$ cat config.mk
export PLATFORM = ihp-sg13g2
export DESIGN_NAME = dec_scan_ctrl_flat
export DESIGN_NICKNAME = d
export VERILOG_FILES = /design/src/rtl/dec_scan_ctrl_pkg.sv /design/src/rtl/dec_scan_ctrl_if.sv /design/src/rtl/dec_scan_ctrl_lane_next_sel.sv /design/src/rtl/dec_scan_ctrl.sv /design/src/flat_wrapper.sv
export SDC_FILE = /design/constraint.sdc
export NUM_CORES = 1
export LEC_CHECK = 0
export BUFFER_PORTS_ARGS = -buffer_cell sg13g2_buf_4
export CORE_MARGIN = 30
export CORE_UTILIZATION = 25
export CTS_BUF_LIST = sg13g2_buf_16
export CTS_CLUSTER_DIAMETER = 80
export DETAILED_ROUTE_END_ITERATION = 10
export GPL_ROUTABILITY_DRIVEN = 0
export PLACE_DENSITY = 0.4
export SLEW_MARGIN = 10
export SYNTH_ARGS = -nofsm -noshare
export SYNTH_HDL_FRONTEND = slang
export SYNTH_HIERARCHICAL = 1
export SYNTH_SLANG_ARGS = --single-unit
$ cat constraint.sdc
create_clock -name clock -period 2.8 [get_ports clock]
set_clock_uncertainty 0.15 [all_clocks]
set_input_delay 0.14 -clock clock [delete_from_list [all_inputs] [get_ports clock]]
set_output_delay 0.14 -clock clock [all_outputs]
set_load 0.02 [all_outputs]
$ cat src/rtl/dec_scan_ctrl_pkg.sv
// Shared definitions for the decoder scan sequencer: lane geometry and FSM states.
package dec_scan_ctrl_pkg;

    localparam int NUM_LANES = 4;
    localparam int LANE_W    = 2;

    typedef logic [LANE_W-1:0] lane_t;

    typedef enum logic [1:0] {
        ST_IDLE   = 2'd0,
        ST_ACTIVE = 2'd1,
        ST_BLANK  = 2'd2
    } state_t;

endpackage

$ cat src/rtl/dec_scan_ctrl_if.sv
// Control/status bundle between a scan requester and the decoder scan sequencer.
interface dec_scan_ctrl_if #(
    parameter int DWELL_W = 8
);
    import dec_scan_ctrl_pkg::*;

    logic                   start;
    logic                   stop;
    logic                   mode;
    logic [0:NUM_LANES-1]   mask;
    logic [DWELL_W-1:0]     dwell;
    lane_t                  w;
    logic                   en;
    logic                   busy;
    logic                   done;
    logic                   wrap;

    modport master (
        output start, stop, mode, mask, dwell,
        input  w, en, busy, done, wrap
    );

    modport slave (
        input  start, stop, mode, mask, dwell,
        output w, en, busy, done, wrap
    );

endinterface

$ cat src/rtl/dec_scan_ctrl_lane_next_sel.sv
// Picks the next enabled lane above the current one, or wraps to the lowest enabled lane.
module lane_next_sel
    import dec_scan_ctrl_pkg::*;
(
    input  logic [0:NUM_LANES-1] mask,
    input  lane_t                cur,
    output lane_t                next,
    output logic                 wrapped,
    output lane_t                first
);

    always_comb begin
        first   = '0;
        next    = '0;
        wrapped = 1'b1;
        // Scanning downward leaves the lowest qualifying index as the winner.
        for (int i = NUM_LANES - 1; i >= 0; i--) begin
            if (mask[i]) begin
                first = lane_t'(i);
            end
            if (mask[i] && (i > int'(cur))) begin
                next    = lane_t'(i);
                wrapped = 1'b0;
            end
        end
        if (wrapped) begin
            next = first;
        end
    end

endmodule

$ cat src/rtl/dec_scan_ctrl.sv
// Break-before-make scan sequencer driving the select and enable of a 2-to-4 decoder.
module dec_scan_ctrl
    import dec_scan_ctrl_pkg::*;
#(
    parameter int DWELL_W = 8
) (
    input  logic            clock,
    input  logic            reset,
    dec_scan_ctrl_if.slave  bus
);

    state_t               state;
    logic                 mode_q;
    logic [0:NUM_LANES-1] mask_q;
    logic [DWELL_W-1:0]   dwell_q;
    logic [DWELL_W-1:0]   cnt;
    lane_t                w_q;
    logic                 en_q;
    logic                 busy_q;
    logic                 done_q;
    logic                 wrap_q;

    logic [0:NUM_LANES-1] sel_mask;
    lane_t                next_lane;
    lane_t                first_lane;
    logic                 wrapped;

    // In IDLE the live mask chooses the first lane; once scanning, only the latched copy matters.
    assign sel_mask = (state == ST_IDLE) ? bus.mask : mask_q;

    lane_next_sel u_sel (
        .mask    (sel_mask),
        .cur     (w_q),
        .next    (next_lane),
        .wrapped (wrapped),
        .first   (first_lane)
    );

    always_ff @(posedge clock) begin
        if (reset) begin
            state   <= ST_IDLE;
            mode_q  <= 1'b0;
            mask_q  <= '0;
            dwell_q <= '0;
            cnt     <= '0;
            w_q     <= '0;
            en_q    <= 1'b0;
            busy_q  <= 1'b0;
            done_q  <= 1'b0;
            wrap_q  <= 1'b0;
        end else begin
            done_q <= 1'b0;
            wrap_q <= 1'b0;
            if ((state != ST_IDLE) && bus.stop) begin
                state  <= ST_IDLE;
                w_q    <= '0;
                en_q   <= 1'b0;
                busy_q <= 1'b0;
            end else begin
                case (state)
                    ST_IDLE: begin
                        if (bus.start && !bus.stop && (bus.mask != '0)) begin
                            state   <= ST_ACTIVE;
                            mode_q  <= bus.mode;
                            mask_q  <= bus.mask;
                            dwell_q <= bus.dwell;
                            cnt     <= bus.dwell;
                            w_q     <= first_lane;
                            en_q    <= 1'b1;
                            busy_q  <= 1'b1;
                        end
                    end
                    ST_ACTIVE: begin
                        if (cnt != '0) begin
                            cnt <= cnt - 1'b1;
                        end else if (!wrapped) begin
                            state <= ST_BLANK;
                            w_q   <= next_lane;
                            en_q  <= 1'b0;
                        end else if (mode_q) begin
                            state  <= ST_IDLE;
                            w_q    <= '0;
                            en_q   <= 1'b0;
                            busy_q <= 1'b0;
                            done_q <= 1'b1;
                        end else begin
                            state  <= ST_BLANK;
                            w_q    <= next_lane;
                            en_q   <= 1'b0;
                            wrap_q <= 1'b1;
                        end
                    end
                    ST_BLANK: begin
                        state <= ST_ACTIVE;
                        cnt   <= dwell_q;
                        en_q  <= 1'b1;
                    end
                    default: begin
                        state  <= ST_IDLE;
                        w_q    <= '0;
                        en_q   <= 1'b0;
                        busy_q <= 1'b0;
                    end
                endcase
            end
        end
    end

    assign bus.w    = w_q;
    assign bus.en   = en_q;
    assign bus.busy = busy_q;
    assign bus.done = done_q;
    assign bus.wrap = wrap_q;

endmodule
$ cat src/flat_wrapper.sv
// flat-port wrapper written by rule: the top's interface ports become plain ports
module dec_scan_ctrl_flat import dec_scan_ctrl_pkg::*;
#(
    parameter int DWELL_W = 8
)
  (clock, reset, bus_start, bus_stop, bus_mode, bus_mask, bus_dwell, bus_w, bus_en, bus_busy, bus_done, bus_wrap);
  dec_scan_ctrl_if #(.DWELL_W(DWELL_W)) bus_i ();
  input  logic clock;
  input  logic reset;
  input wire logic [$bits(bus_i.start)-1:0] bus_start;
  input wire logic [$bits(bus_i.stop)-1:0] bus_stop;
  input wire logic [$bits(bus_i.mode)-1:0] bus_mode;
  input wire logic [$bits(bus_i.mask)-1:0] bus_mask;
  input wire logic [$bits(bus_i.dwell)-1:0] bus_dwell;
  output wire logic [$bits(bus_i.w)-1:0] bus_w;
  output wire logic [$bits(bus_i.en)-1:0] bus_en;
  output wire logic [$bits(bus_i.busy)-1:0] bus_busy;
  output wire logic [$bits(bus_i.done)-1:0] bus_done;
  output wire logic [$bits(bus_i.wrap)-1:0] bus_wrap;
  assign bus_i.start = bus_start;
  assign bus_i.stop = bus_stop;
  assign bus_i.mode = bus_mode;
  assign bus_i.mask = bus_mask;
  assign bus_i.dwell = bus_dwell;
  assign bus_w = bus_i.w;
  assign bus_en = bus_i.en;
  assign bus_busy = bus_i.busy;
  assign bus_done = bus_i.done;
  assign bus_wrap = bus_i.wrap;
  dec_scan_ctrl #(.DWELL_W(DWELL_W)) u_core (.clock(clock), .reset(reset), .bus(bus_i));
endmodule
$ cat ihp-sg13g2_excerpts/config.mk
# Excerpt of ihp-sg13g2/config.mk
# A value set with ?= is a default, which the design's own settings replace.
export DONT_USE_CELLS += \
sg13g2_lgcp_1 \
sg13g2_sighold \
sg13g2_slgcp_1 \
sg13g2_dfrbp_2
export CORE_MARGIN ?= 17.5
export PLACE_DENSITY ?= 0.65
export MIN_ROUTING_LAYER    ?= Metal2
export MAX_ROUTING_LAYER    ?= Metal5
$ cat ihp-sg13g2_excerpts/tech.lef
# Excerpt of ihp-sg13g2/lef/sg13g2_tech.lef
LAYER Metal1
  TYPE ROUTING ;
  DIRECTION HORIZONTAL ;
  PITCH 0.42 ;
  WIDTH 0.16 ;
END Metal1
LAYER Metal2
  TYPE ROUTING ;
  DIRECTION VERTICAL ;
  PITCH 0.48 ;
  WIDTH 0.20 ;
END Metal2
LAYER Metal3
  TYPE ROUTING ;
  DIRECTION HORIZONTAL ;
  PITCH 0.42 ;
  WIDTH 0.20 ;
END Metal3
LAYER Metal4
  TYPE ROUTING ;
  DIRECTION VERTICAL ;
  PITCH 0.48 ;
  WIDTH 0.20 ;
END Metal4
LAYER Metal5
  TYPE ROUTING ;
  DIRECTION HORIZONTAL ;
  PITCH 0.42 ;
  WIDTH 0.20 ;
END Metal5
# Excerpt of ihp-sg13g2/lef/sg13g2_stdcell.lef
SITE CoreSite
  CLASS CORE ;
  SIZE 0.48 BY 3.78 ;
END CoreSite
$ cat ihp-sg13g2_excerpts/setRC.tcl
# Excerpt of ihp-sg13g2/setRC.tcl
# kohm/um and pF/um, for estimates until the routed wires are extracted.
set_layer_rc -layer Metal2 -resistance 2.53519E-03 -capacitance 1.69121E-04
set_layer_rc -layer Metal3 -resistance 1.54329E-03 -capacitance 1.82832E-04
set_layer_rc -layer Metal4 -resistance 6.31424E-04 -capacitance 1.66454E-04
set_layer_rc -layer Metal5 -resistance 6.84051E-04 -capacitance 8.57431E-05
set_wire_rc -signal -resistance 2.07259E-03 -capacitance 1.73072E-04
set_wire_rc -clock -resistance 2.48603E-03 -capacitance 1.44812E-04
$ cat ihp-sg13g2_excerpts/cells.lib
/* Parts of the Liberty data used for synthesis and timing (excerpt, values as in the source). It
   holds, for a selection of cell families, the type with the most total area after synthesis of the
   first run. It also covers part of the worst setup path after layout of the first run. Delay
   tables are given for some arcs of that path, cut to the rows and columns near its slews and
   loads. Of an arc's conditions, only those that set its delay on the path are kept. Further tables
   are examples, with their first few index points only. Other cells, attributes and tables are
   omitted. */
/* ihp-sg13g2/lib/sg13g2_stdcell_typ_1p20V_25C.lib */
library (sg13g2_stdcell_typ_1p20V_25C) {
  delay_model : table_lookup;
  capacitive_load_unit (1,pf);
  leakage_power_unit : "1pW";
  time_unit : "1ns";
  voltage_unit : "1V";
  nom_temperature : 25;
  nom_voltage : 1.2;
  operating_conditions (sg13g2_stdcell_typ_1p20V_25C) {
    process : 1;
    temperature : 25;
    voltage : 1.2;
  }
  lu_table_template (TIMING_DELAY_7x7ds1) {
    variable_1 : input_net_transition;
    variable_2 : total_output_net_capacitance;
  }
  power_lut_template (passive_POWER_7x1ds1) {
    variable_1 : input_transition_time;
  }
  cell (sg13g2_a21oi_1) {
    area : 9.072;
    cell_leakage_power : 114.477;
    pin (Y) {
      direction : "output";
      function : "!((A1*A2)+B1)";
      timing () {
        related_pin : "A2";
        timing_sense : negative_unate;
        timing_type : combinational;
        cell_fall (TIMING_DELAY_7x7ds1) {
          index_1 ("0.0186, 0.0966");
          index_2 ("0.001, 0.0234");
          values ( \
            "0.0437264, 0.138243", \
            "0.0725252, 0.175583" \
          );
        }
      }
    }
    pin (A1) {
      direction : "input";
      capacitance : 0.00301392;
    }
    pin (A2) {
      direction : "input";
      capacitance : 0.00304949;
    }
    pin (B1) {
      direction : "input";
      capacitance : 0.00287829;
    }
  }
  cell (sg13g2_dfrbpq_1) {
    area : 48.9888;
    cell_leakage_power : 510.516;
    pin (Q) {
      direction : "output";
      function : "IQ";
    }
    pin (CLK) {
      direction : "input";
      capacitance : 0.00276968;
      internal_power () {
        rise_power (passive_POWER_7x1ds1) {
          index_1 ("0.0186, 0.0966");
          values ( \
            "0.0110468, 0.0106605" \
          );
        }
      }
    }
    pin (D) {
      direction : "input";
      capacitance : 0.00141962;
    }
    pin (RESET_B) {
      direction : "input";
      capacitance : 0.00508666;
    }
    ff (IQ,IQN) {
      clear : "RESET_B'";
      clocked_on : "CLK";
      next_state : "D";
    }
  }
  cell (sg13g2_mux2_1) {
    area : 18.144;
    pin (X) {
      direction : "output";
      function : "(!S*A0)+(S*A1)";
      timing () {
        related_pin : "S";
        timing_sense : negative_unate;
        timing_type : combinational;
        when : "(A0 * !A1)";
        cell_fall (TIMING_DELAY_7x7ds1) {
          index_1 ("0.174, 0.3294, 0.6408");
          index_2 ("0.0234, 0.039");
          values ( \
            "0.259153, 0.295551", \
            "0.289763, 0.326061", \
            "0.334422, 0.370815" \
          );
        }
      }
    }
    pin (A0) {
      direction : "input";
      capacitance : 0.00278055;
    }
    pin (A1) {
      direction : "input";
      capacitance : 0.00288461;
    }
    pin (S) {
      direction : "input";
      capacitance : 0.00505031;
    }
  }
  cell (sg13g2_nand2_1) {
    area : 7.2576;
    cell_leakage_power : 81.2456;
    pin (Y) {
      direction : "output";
      function : "!(A*B)";
      timing () {
        related_pin : "B";
        timing_sense : negative_unate;
        timing_type : combinational;
        cell_fall (TIMING_DELAY_7x7ds1) {
          index_1 ("0.0186, 0.0966");
          index_2 ("0.001, 0.0234");
          values ( \
            "0.0350609, 0.128175", \
            "0.0596944, 0.16506" \
          );
        }
      }
    }
    pin (A) {
      direction : "input";
      capacitance : 0.00288593;
    }
    pin (B) {
      direction : "input";
      capacitance : 0.00297812;
    }
  }
  cell (sg13g2_nor2_2) {
    area : 10.8864;
    pin (Y) {
      direction : "output";
      function : "!(A+B)";
      timing () {
        related_pin : "A";
        timing_sense : negative_unate;
        timing_type : combinational;
        cell_rise (TIMING_DELAY_7x7ds1) {
          index_1 ("0.0966, 0.174");
          index_2 ("0.0234, 0.039");
          values ( \
            "0.136898, 0.183051", \
            "0.16073, 0.209575" \
          );
        }
      }
    }
    pin (A) {
      direction : "input";
      capacitance : 0.00580332;
    }
    pin (B) {
      direction : "input";
      capacitance : 0.00560432;
    }
  }
}
# Word level (Yosys, flattened, before mapping)
# Cells that the tools add are included.
[totals]
reg_bits = 29
latchBits = 0
ram_bits = 0
mem_bits_ro = 0
in_bits = 17
memories = 0
[op_classes]
addsub = 1
multipliers = 0
div = 0
n_lt_le_gt_ge = 3
n_eq_ne = 7
shift = 0
muxes = 34
bitwise = 4
reduce_logical = 19
[ops]
columns = ["op", "n"]
rows = [
  ["2-bit 2-to-1 mux", 16],
  ["8-bit one-hot mux with 3 select lines", 1],
  ["8-bit 2-to-1 mux", 2],
  ["2-bit one-hot mux with 3 select lines", 2],
  ["1-bit 2-to-1 mux", 10],
  ["8-bit nonzero test", 1],
  ["8-bit by 1-bit subtractor with 8-bit output, second input constant", 1],
  ["1-bit logical AND", 6],
  ["2-bit by 1-bit != test with 1-bit output, second input constant", 3],
  ["1-bit one-hot mux with 3 select lines", 2],
  ["3-bit AND reduction", 2],
  ["5-bit AND reduction", 1],
  ["5-bit OR reduction", 1],
  ["2-bit greater-than comparator, first input constant", 2],
  ["4-bit 2-to-1 mux", 1],
  ["2-bit != test, second input constant", 2],
  ["1-bit NOT", 4],
  ["4-bit AND reduction", 1],
  ["4-bit nonzero test", 1],
  ["3-bit nonzero test", 1],
  ["2-bit by 1-bit equality test with 1-bit output, second input constant", 1],
  ["2-bit equality test, second input constant", 1],
  ["1-bit by 2-bit greater-than comparator with 1-bit output, first input constant", 1],
  ["2-bit zero test", 1],
  ["other kinds (4)", 4],
]

# Depth between registers and ports, before layout
# Gate-level depths: netlist of the first run.
[depth]
word_depth = 11
mapped_depth = 11
mapped_depth_nobuf = 10

# Cells and area by module
# The synthesis of the first run kept the hierarchy.
[by_module_without_submodules]
columns = ["mod", "instances", "cells_each", "area_per_inst_um2"]
rows = [
  ["dec_scan_ctrl", 1, 188, 2873.9],
  ["lane_next_sel", 1, 21, 188.7],
]

# Worst setup path before layout of the first run
# Ideal clock, no wire load.
[synth_timing]
path_type = "reg-to-reg"
startpoint = "register u_core/bus.en (netlist name)"
endpoint = "register u_core.w_q[1], in the netlist u_core/bus.w[1]"
setup_ps = 117
arrival_time_ps = 1312
required_time_ps = 2533
slack_ps = 1221
stages_incl_launch_ff = 12
synth_period_minus_slack_ps = 1579
path_cell_list = "dfrbpq_1 buf_8 nor2_2 mux2_1 nand2b_2 a21oi_1 a21oi_1 nand2_1 nand3_1 a21oi_1 mux2_1 and2_1"
[synth_rtl]
columns = ["item", "line_no", "rtl"]
rows = [
  ["to (signal assigned)", "dec_scan_ctrl.sv:68", "w_q <= first_lane;"],
  ["to (signal assigned)", "dec_scan_ctrl.sv:78", "w_q <= next_lane;"],
  ["to (signal assigned)", "dec_scan_ctrl.sv:88", "w_q <= next_lane;"],
  ["to (decl)", "dec_scan_ctrl.sv:17", "lane_t w_q;"],
]

# The excerpt's cells in the synthesized netlist of the first run
[synth_cells_by_type]
columns = ["cell_type", "n", "total_area_um2"]
rows = [
  ["dfrbpq_1", 28, 1371.7],
  ["nand2_1", 36, 261.3],
  ["a21oi_1", 26, 235.9],
  ["mux2_1", 6, 108.9],
  ["nor2_2", 2, 21.8],
  ["other types (29)", 111, 1063.1],
  ["all cells", 209, 3062.6],
]

# Cell delays on the worst setup path of the routed design of the first run
# Extracted parasitics: loads include the wires, and delays are computed at the effective capacitance, not at the whole load.
[layout_launch]
path_type = "reg-to-reg"
launch_clock_arrival_ns = 0.1350
[layout_path_arcs]
columns = ["cell_type", "arc", "edges", "input_wire_delay_ns", "input_transition_ns", "load_cap_pF", "cell_delay_ns"]
rows = [
  ["dfrbpq_1", "CLK->Q", "rise->fall", 0.0000, 0.0241, 0.0129, 0.1859],
  ["buf_1", "A->X", "fall->fall", 0.0001, 0.0477, 0.0432, 0.1644],
  ["nor2_2", "A->Y", "fall->rise", 0.0003, 0.1383, 0.0382, 0.1946],
  ["mux2_1", "S->X", "rise->fall", 0.0006, 0.1767, 0.0283, 0.2708],
  ["nand2b_2", "B->Y", "fall->rise", 0.0004, 0.1044, 0.0103, 0.0585],
  ["a21oi_1", "A2->Y", "rise->fall", 0.0000, 0.0453, 0.0040, 0.0665],
  ["a21oi_1", "B1->Y", "fall->rise", 0.0000, 0.0581, 0.0075, 0.0981],
  ["nand2_1", "B->Y", "rise->fall", 0.0001, 0.0905, 0.0166, 0.1304],
  ["nand3_1", "C->Y", "fall->rise", 0.0002, 0.1089, 0.0038, 0.0748],
  ["a21oi_1", "A2->Y", "rise->fall", 0.0000, 0.0523, 0.0047, 0.0725],
  ["mux2_1", "A1->X", "fall->fall", 0.0000, 0.0570, 0.0038, 0.1222],
  ["and2_1", "B->X", "fall->fall", 0.0000, 0.0380, 0.0027, 0.0748],
]
[layout_path_end]
arrival_time_ns = 1.6503
required_time_ns = 2.6720
slack_ns = 1.0217

==> flow_summary.ini, run 1 <==
[synth]
synth_area_per_cell_um2 = 14.7
syn-cell-area_um2 = 3060
synth_common_cells = nand2_1, dfrbpq_1, a21oi_1
synth_top_area_share_pct = 44.8
synth-main-ff-cell = dfrbpq_1
synth_most_common_cell = nand2_1
synthCells = 209
synth_area_leaders = dfrbpq_1, nand2_1, a21oi_1
ys_ff_latch = 28
ys_seq_area_share_pct = 44.8
ys_types = 34
yosysTopAreaCell = dfrbpq_1
yosysWarnings = 5

[global_routing]
grt_pass1_vias = 1682
track_usage_pct = 3.13
grt_max_degree = 9
antenna_found_initial = 0
grt_pass1_wl_um = 10200
grt_remaining_overflow = 0

[floorplanning]
dieArea_um2 = 29100
tapCellCount = 0
core_um2 = 12100
die_h_um = 171
start_util_pct = 25.3
dieWidth_um = 171
ios = 23
rows = 29

[sta]
slew-limit-headroom_pct = 84.7
drv_fanout = 0
maxSlewViolCount = 0
timing.final.crit_share_pct = 63.5
tns_ns = 0
fin_crit_ns = 1.78
hold_violations = 0
setup_viol = 0
max_freq_ghz = 0.562
worst_pin_slew_ns = 0.383
fin_ws_ns = 1.02
rsz0062_at_grt = no

[routing]
viasPerCell = 5.60
drtIter0Drc = 74
routed-wl-metal3_um = 3070
wl_metal4_um = 23
drt-pass1-iter-count = 4
metal2_length_um = 3200
wl_um = 6300
ant_nets = 0
avgRoutedWirePerCell_um = 23.7
num_vias = 1489
drt_drc_violations_left = 0

[final_layout]
drive_gt1_share_pct = 13.2
nNetsFinal = 285
n_fill_cell = 848
multi_input_area_um2 = 1510
seqCellArea_um2 = 1370
antenna_cells = 0
area_delta_synth_final_pct = 24.1

[setup_path]
critical_path_class = reg -> reg
setup.worst_path.end_class = flop
worst-path-buf-inv = 1
startpoint_type = flop
cp_slowest_stage_delay_ns = 0.27
crit_required_ns = 2.67
slowest_stage = mux2_1
crit_family = simple AND/OR/NAND/NOR gates
path_max_fanout = 8
worstPathCellList = buf_1 > nor2_2 > mux2_1 > nand2b_2 > a21oi_1 > a21oi_1 > nand2_1 > nand3_1 > a21oi_1 > mux2_1 > and2_1
path_common_cell = a21oi_1
worstPathArrival_ns = 1.65

[clock_tree]
cts_tree = done
cts_root_buf = buf_16
postCtsSetupBuffers = 0
clk_latency_ns = 0.14
cts_hold_buf = 0
h-tree-depth = 2
cts_made_buffers = 5
cts_buffer_depth = 2
cts_resized = 0
cts.sinks = 28
clk_pin_slew_ns = 0.02

[power]
p_leak_uw = 0.528
irDropWorstVdd_uv = 3250
power.density_nw_per_um2 = 284

[hold_path]
hold_class = in -> reg

[placed_design]
portBuffers = 22
dp_hpwl_um = 5070
place_ws_ns = 1.02

[status]
status = finished, final reports clean

[job]
drv_cap = 0
routing by layer:
layer | global-route usage, % | vias to the layer above | part of all wire (%)
Metal5 | 0 | - | 0
Metal2 | 7.19 | 660 | 51
Metal3 | 5.51 | 2 | 49
Metal1 | - | 827 | -
Metal4 | 0 | 0 | 0.37
sequential cells by signal (all words and copies together) (netlist names):
register	count
u_core/bus.busy	1
u_core/bus.done	1
u_core/bus.en	1
u_core/bus.w	2
u_core/bus.wrap	1
u_core/cnt	8
u_core/dwell_q	8
u_core/mask_q	4
u_core/mode_q	1
u_core/state	1
power by group:
group	internal (uW)	total (uW)	switching (uW)
Clock	260	373	112
Combinational	56.5	126	69.2
Sequential	570	582	12.1
stage by stage:
step                util, %  power [uW]  instances  hold slack [ns]  cell area (um^2)
floorplan                 -         670        236           0.0958              3260
global placement       29.5         715        261            0.131              3570
detailed placement     29.5         713        261            0.137              3570
CTS                    31.4        1090        266          0.00648              3800
global route           31.4        1120        266          0.00981              3800
finish                 31.4        1080        266           0.0112              3800
layout make-up:
class / count / share of cell area [%]
Clock buffer: 5 / 5.97
Inverter: 16 / 2.29
Multi-Input combinational cell: 156 / 39.8
Sequential cell: 28 / 36.1
Tie cell: 28 / 5.35
Timing Repair Buffer: 33 / 10.5
cells by family (layout without fill, tap and decap cells):
kind of cell              after synthesis  count (layout)  share of synthesized area [%]
buffers and inverters                  24              54                           5.57
AOI/OAI and AO/OA                      52              52                           17.2
muxes                                   6               6                           3.55
other                                   1              28                          0.237
xor gates and xnor gates                1               1                          0.474
and+or+nand+nor                        97              97                           28.1
DFF                                    28              28                           44.8
worst paths after layout:
kind	start	endpoint	slack (ns)	cells past startpoint
setup reg to reg	u_core/bus.en	u_core/bus.w[0]	1.02	11
hold / removal	reset	u_core/dwell_q[3]	0.01	2
setup / recovery	u_core/bus.en	u_core/bus.w[0]	1.02	11
hold reg to reg	u_core/mode_q	u_core/bus.wrap	0.13	1
cells in the final DEF (no fill, tap or decap), types with 3 or more instances in the layout:
cell and instances:
o21ai_1 12, a22oi_1 4, a221oi_1 6, nand2_1 36, inv_1 16, nor3_1 7, nand2b_1 6, buf_16 5
tiehi 28, nor2b_1 8, and2_1 5, buf_4 22, nand3_1 5, nand4_1 4, a21o_1 3, mux2_1 6
dfrbpq_1 28, a21oi_1 26, nor2_1 12, buf_1 11
Power figures use the tool's default switching activity.
==> run 2: changes to the inputs <==
==> constraint.sdc (replaced) <==
create_clock -name clock -period 1.65 [get_ports clock]
set_clock_uncertainty 0.15 [all_clocks]
set_input_delay 0.0825 -clock clock [delete_from_list [all_inputs] [get_ports clock]]
set_output_delay 0.0825 -clock clock [all_outputs]
set_load 0.02 [all_outputs]
==> run 2 against run 1 <==
  * Flip-flop and latch count unchanged
  * Die area unchanged
  * Via count increased by 7.8%
  * Register-to-register slack got worse by 0.94 ns
  * Combinational power increased by 100%
  * Critical endpoint is now u_core/bus.w[1]
  * Count of clock-buffer cells in the layout unchanged
  * Critical path type unchanged
  * Largest power group unchanged
  * Sequential share of layout area decreased by 3.1 points
  * Routed wire length increased by 5.1%
==> flow_summary.ini, run 2 (synthesis results as in run 1) <==
[status]
status = finished, final reports clean

[floorplanning]
rows = 29
tapCellCount = 0
core_um2 = 12100
ios = 23
dieArea_um2 = 29100
die_h_um = 171
dieWidth_um = 171
start_util_pct = 25.3

[final_layout]
area_delta_synth_final_pct = 35.9
final_common_cell = nand2_1
layout_common_cells = nand2_1, dfrbpq_1, tiehi
drive_gt1_share_pct = 14.3
fin_util_pct = 34.4
nNetsFinal = 312
antenna_cells = 0
largestRegisters = u_core/cnt: 8 flops, u_core/dwell_q: 8 flops, u_core/mask_q: 4 flops

[sta]
fin_crit_ns = 1.57
max_freq_ghz = 0.636
maxSlewViolCount = 0
drv_fanout = 0
fin_ws_ns = 0.0772
hold_violations = 0
setup_viol = 0
timing.final.crit_share_pct = 95.3
worst_pin_slew_ns = 0.273
rsz0062_at_grt = no
slew-limit-headroom_pct = 89.1
tns_ns = 0

[setup_path]
startpoint_type = flop
slowest_stage = mux2_2
path_max_fanout = 6
worstPathArrival_ns = 1.44
worstPathCellList = nor2_2 > buf_1 > mux2_2 > buf_1 > o21ai_1 > nor2b_1 > nor3_2 > nand3_1 > a21oi_1 > mux2_1 > and2_1
crit_required_ns = 1.52
setup.worst_path.end_class = flop
critical_path_class = reg -> reg
cp_slowest_stage_delay_ns = 0.21
path_common_cell = buf_1

[placed_design]
place_ws_ns = 0.0780
dp_hpwl_um = 5260
portBuffers = 22

[routing]
avgRoutedWirePerCell_um = 22.6
wl_um = 6620
drtIter0Drc = 75
drt-pass1-iter-count = 4
ant_nets = 0
num_vias = 1605
drt_drc_violations_left = 0
viasPerCell = 5.48

[global_routing]
grt_pass1_vias = 1716
metal4_usage_pct = 0
grt_pass1_wl_um = 10300
antenna_found_initial = 0
grt_use_metal3_pct = 5.21
track_usage_pct = 3.19
grt_max_degree = 9
grt.busiest_layer = Metal2
grt_remaining_overflow = 0
metal2_usage_pct = 7.82

[clock_tree]
cts_buffer_depth = 2
clk_pin_slew_ns = 0.02
h-tree-depth = 2
cts_made_buffers = 5
cts_root_buf = buf_16
clk_latency_ns = 0.14
cts.sinks = 28
cts_tree = done

[power]
power.density_nw_per_um2 = 450
irDropWorstVdd_uv = 3450
p_leak_uw = 0.513
power.total_uw = 1870

[hold_path]
hold_class = in -> reg

[job]
drv_cap = 0
## run 2: cell count changes in the layout (fill, tap and decap cells not counted), sizes merged
cell	before	now
dlygate4sd3	0	14
buf	38	51
## run 2: worst paths after layout
kind | from | endpoint | slack (ns) | cells after the start
min reg2reg | u_core/mode_q | u_core/bus.wrap | 0.14 | 1
min | bus_stop | u_core/cnt[7] | 0.05 | 4
max reg2reg | u_core/state[1] | u_core/bus.w[1] | 0.08 | 11
max | u_core/state[1] | u_core/bus.w[1] | 0.08 | 11
## run 2: stage by stage
step / hold WS, ns / cell area (um^2) / std cells
final: 0.0498 / 4160 / 293
after global routing: 0.0556 / 4160 / 293
after CTS: 0.0331 / 4090 / 285
after detailed placement: 0.111 / 3630 / 266
after global placement: 0.107 / 3630 / 266
after floorplan: 0.0383 / 3260 / 236
## run 2: area by class of cell
type                    count  area (um^2)
flip-flops and latches     28         1370
multi-input cells         156         1530
fillers                   828         7940
inverters                  16         87.1
clock buffers               5          227
tie cells                  28          203
repair buffers             60          746
## run 2: layer usage
layer,vias up,wire (um)
Metal5,-,0
Metal4,0,25
Metal3,10,3020
Metal2,714,3580
Metal1,881,-
## run 2: power breakdown
| part | internal [uW] | switching (uW) |
|---|---|---|
| clock | 441 | 192 |
| sequential | 967 | 20.7 |
| combinational | 126 | 127 |
## run 2: worst max-delay path, delay by kind of cell, from the launching register on
kind | cells | cell delay, ns
buf+inv | 2 | 0.19
compound gates | 2 | 0.18
mux | 2 | 0.31
simple gates | 5 | 0.44
flops | 1 | 0.18
## run 2: timing repair
| action | in CTS | in global routing |
|---|---|---|
| setup endpoints to repair | 0 | 2 |
| setup buffers | 0 | 8 |
| gates resized for setup | 0 | 5 |
| hold buffers | 14 | 0 |
| hold endpoints to repair | 13 | 0 |
==> run 3: changes to the inputs <==
==> constraint.sdc (replaced) <==
create_clock -name clock -period 1.65 [get_ports clock]
set_clock_uncertainty 0.15 [all_clocks]
set_input_delay 0.495 -clock clock [delete_from_list [all_inputs] [get_ports clock]]
set_output_delay 0.495 -clock clock [all_outputs]
set_load 0.02 [all_outputs]
==> run 3 against run 2 <==
  * Maximum frequency is 4.2% higher
  * Largest power group unchanged
  * Worst hold slack better by 0.086 ns
  * Final cell count is 3.8% lower
  * Design area is 5.0% lower
  * Routed wire length is 1.5% lower
  * First-iteration DRC count is 17% lower
  * Non-clock buffer count is 11 lower
  * Count of clock-buffer cells in the layout stayed put
  * Flip-flop and latch count stayed put
  * Largest cell class unchanged
==> flow_summary.ini, run 3 (synthesis results as in run 1) <==
[final_layout]
drive_gt1_share_pct = 14.9
final_common_cell = nand2_1
nNetsFinal = 301
layout_common_cells = nand2_1, dfrbpq_1, tiehi
area_delta_synth_final_pct = 29.1
largestRegisters = u_core/cnt: 8 flops, u_core/dwell_q: 8 flops, u_core/mask_q: 4 flops
n_fill_cell = 824
antenna_cells = 0
multi_input_area_um2 = 1510
seqCellArea_um2 = 1370

[routing]
num_vias = 1562
metal2_length_um = 3400
avgRoutedWirePerCell_um = 23.1
drt_drc_violations_left = 0
wl_metal4_um = 12
drt-pass1-iter-count = 4
viasPerCell = 5.54
routed-wl-metal3_um = 3110
ant_nets = 0
drtIter0Drc = 62
wl_um = 6520

[clock_tree]
postCtsSetupBuffers = 0
cts_tree = done
cts_buffer_depth = 2
cts_made_buffers = 5
h-tree-depth = 2
cts_root_buf = buf_16
cts_hold_buf = 0
clk_latency_ns = 0.14
cts.sinks = 28
cts_resized = 0
clk_pin_slew_ns = 0.02

[floorplanning]
dieWidth_um = 171
tapCellCount = 0
start_util_pct = 25.3
die_h_um = 171
rows = 29
core_um2 = 12100
dieArea_um2 = 29100
ios = 23

[global_routing]
grt_pass1_vias = 1719
grt_pass1_wl_um = 10300
grt_max_degree = 9
grt_remaining_overflow = 0
antenna_found_initial = 0
track_usage_pct = 3.21

[setup_path]
worstPathCellList = buf_4 > mux2_1 > nand2b_2 > buf_1 > nor2_2 > a21oi_1 > o21ai_1 > nand3_1 > a21oi_1 > mux2_1 > and2_1
critical_path_class = in -> reg
setup.worst_path.end_class = flop
crit_required_ns = 1.52
slowest_stage = mux2_1
crit_family = simple AND/OR/NAND/NOR gates
worst-path-buf-inv = 2
path_max_fanout = 4
startpoint_type = input port
worstPathArrival_ns = 1.38
cp_slowest_stage_delay_ns = 0.13

[power]
power.density_nw_per_um2 = 471
power.total_uw = 1860
irDropWorstVdd_uv = 5310
p_leak_uw = 0.524

[sta]
maxSlewViolCount = 0
rsz0062_at_grt = no
fin_ws_ns = 0.141
hold_violations = 0
timing.final.crit_share_pct = 91.5
drv_fanout = 0
whs_ns = 0.136
max_freq_ghz = 0.663
fin_crit_ns = 1.51
worst_pin_slew_ns = 0.244
slew-limit-headroom_pct = 90.3
setup_viol = 0

[placed_design]
dp_hpwl_um = 5320
portBuffers = 22
place_ws_ns = -0.00728

[hold_path]
hold_class = reg -> reg

[job]
drv_cap = 0

[status]
status = finished, final reports clean
## run 3: cell count changes in the layout (fill, tap and decap cells not counted), sizes merged
cell,delta
dlygate4sd3,-14
buf,+3
## run 3: layout make-up
| class | instances | share of cell area (%) |
|---|---|---|
| clock buffers | 5 | 5.73 |
| repair buffers | 49 | 14.0 |
| tie cells | 28 | 5.14 |
| inverters | 16 | 2.20 |
| multi-input cells | 156 | 38.3 |
| flip-flops and latches | 28 | 34.7 |
## run 3: worst register-to-register path, delay by kind of cell (launching register included)
| family | cells | stage delay, ns |
|---|---|---|
| multiplexers | 2 | 0.36 |
| AO/OA/AOI/OAI | 4 | 0.34 |
| AND/OR/NAND/NOR | 3 | 0.31 |
| flip-flops | 1 | 0.19 |
## run 3: report_power, final
part / internal (uW) / switching (uW) / total (uW)
logic: 110 / 124 / 234
clock network: 442 / 198 / 640
registers: 967 / 19.8 / 987
## run 3: layer usage
metal	share of wire, %	vias up	track usage, %
Metal5	0	-	0
Metal4	0.18	0	0
Metal3	48	4	5.53
Metal2	52	697	7.51
Metal1	-	861	-
## run 3: path summary, 6_finish.rpt
check | from | endpoint | slack [ns] | cells past startpoint
min reg2reg | u_core/mode_q | u_core/bus.wrap | 0.14 | 1
min | u_core/mode_q | u_core/bus.wrap | 0.14 | 1
max | bus_mask[2] | u_core/bus.w[0] | 0.14 | 11
max reg2reg | u_core/bus.en | u_core/bus.w[0] | 0.18 | 9
## run 3: metrics by stage
step / instance area (um^2) / utilization, % / std cells / setup TNS, ns
2_1_floorplan: 3260 / - / 236 / 0
3_3_place_gp: 3730 / 30.8 / 277 / -0.0155
3_5_place_dp: 3730 / 30.8 / 277 / -0.00728
4_1_cts: 3960 / 32.7 / 282 / 0
5_1_grt: 3960 / 32.7 / 282 / 0
6_report: 3960 / 32.7 / 282 / 0
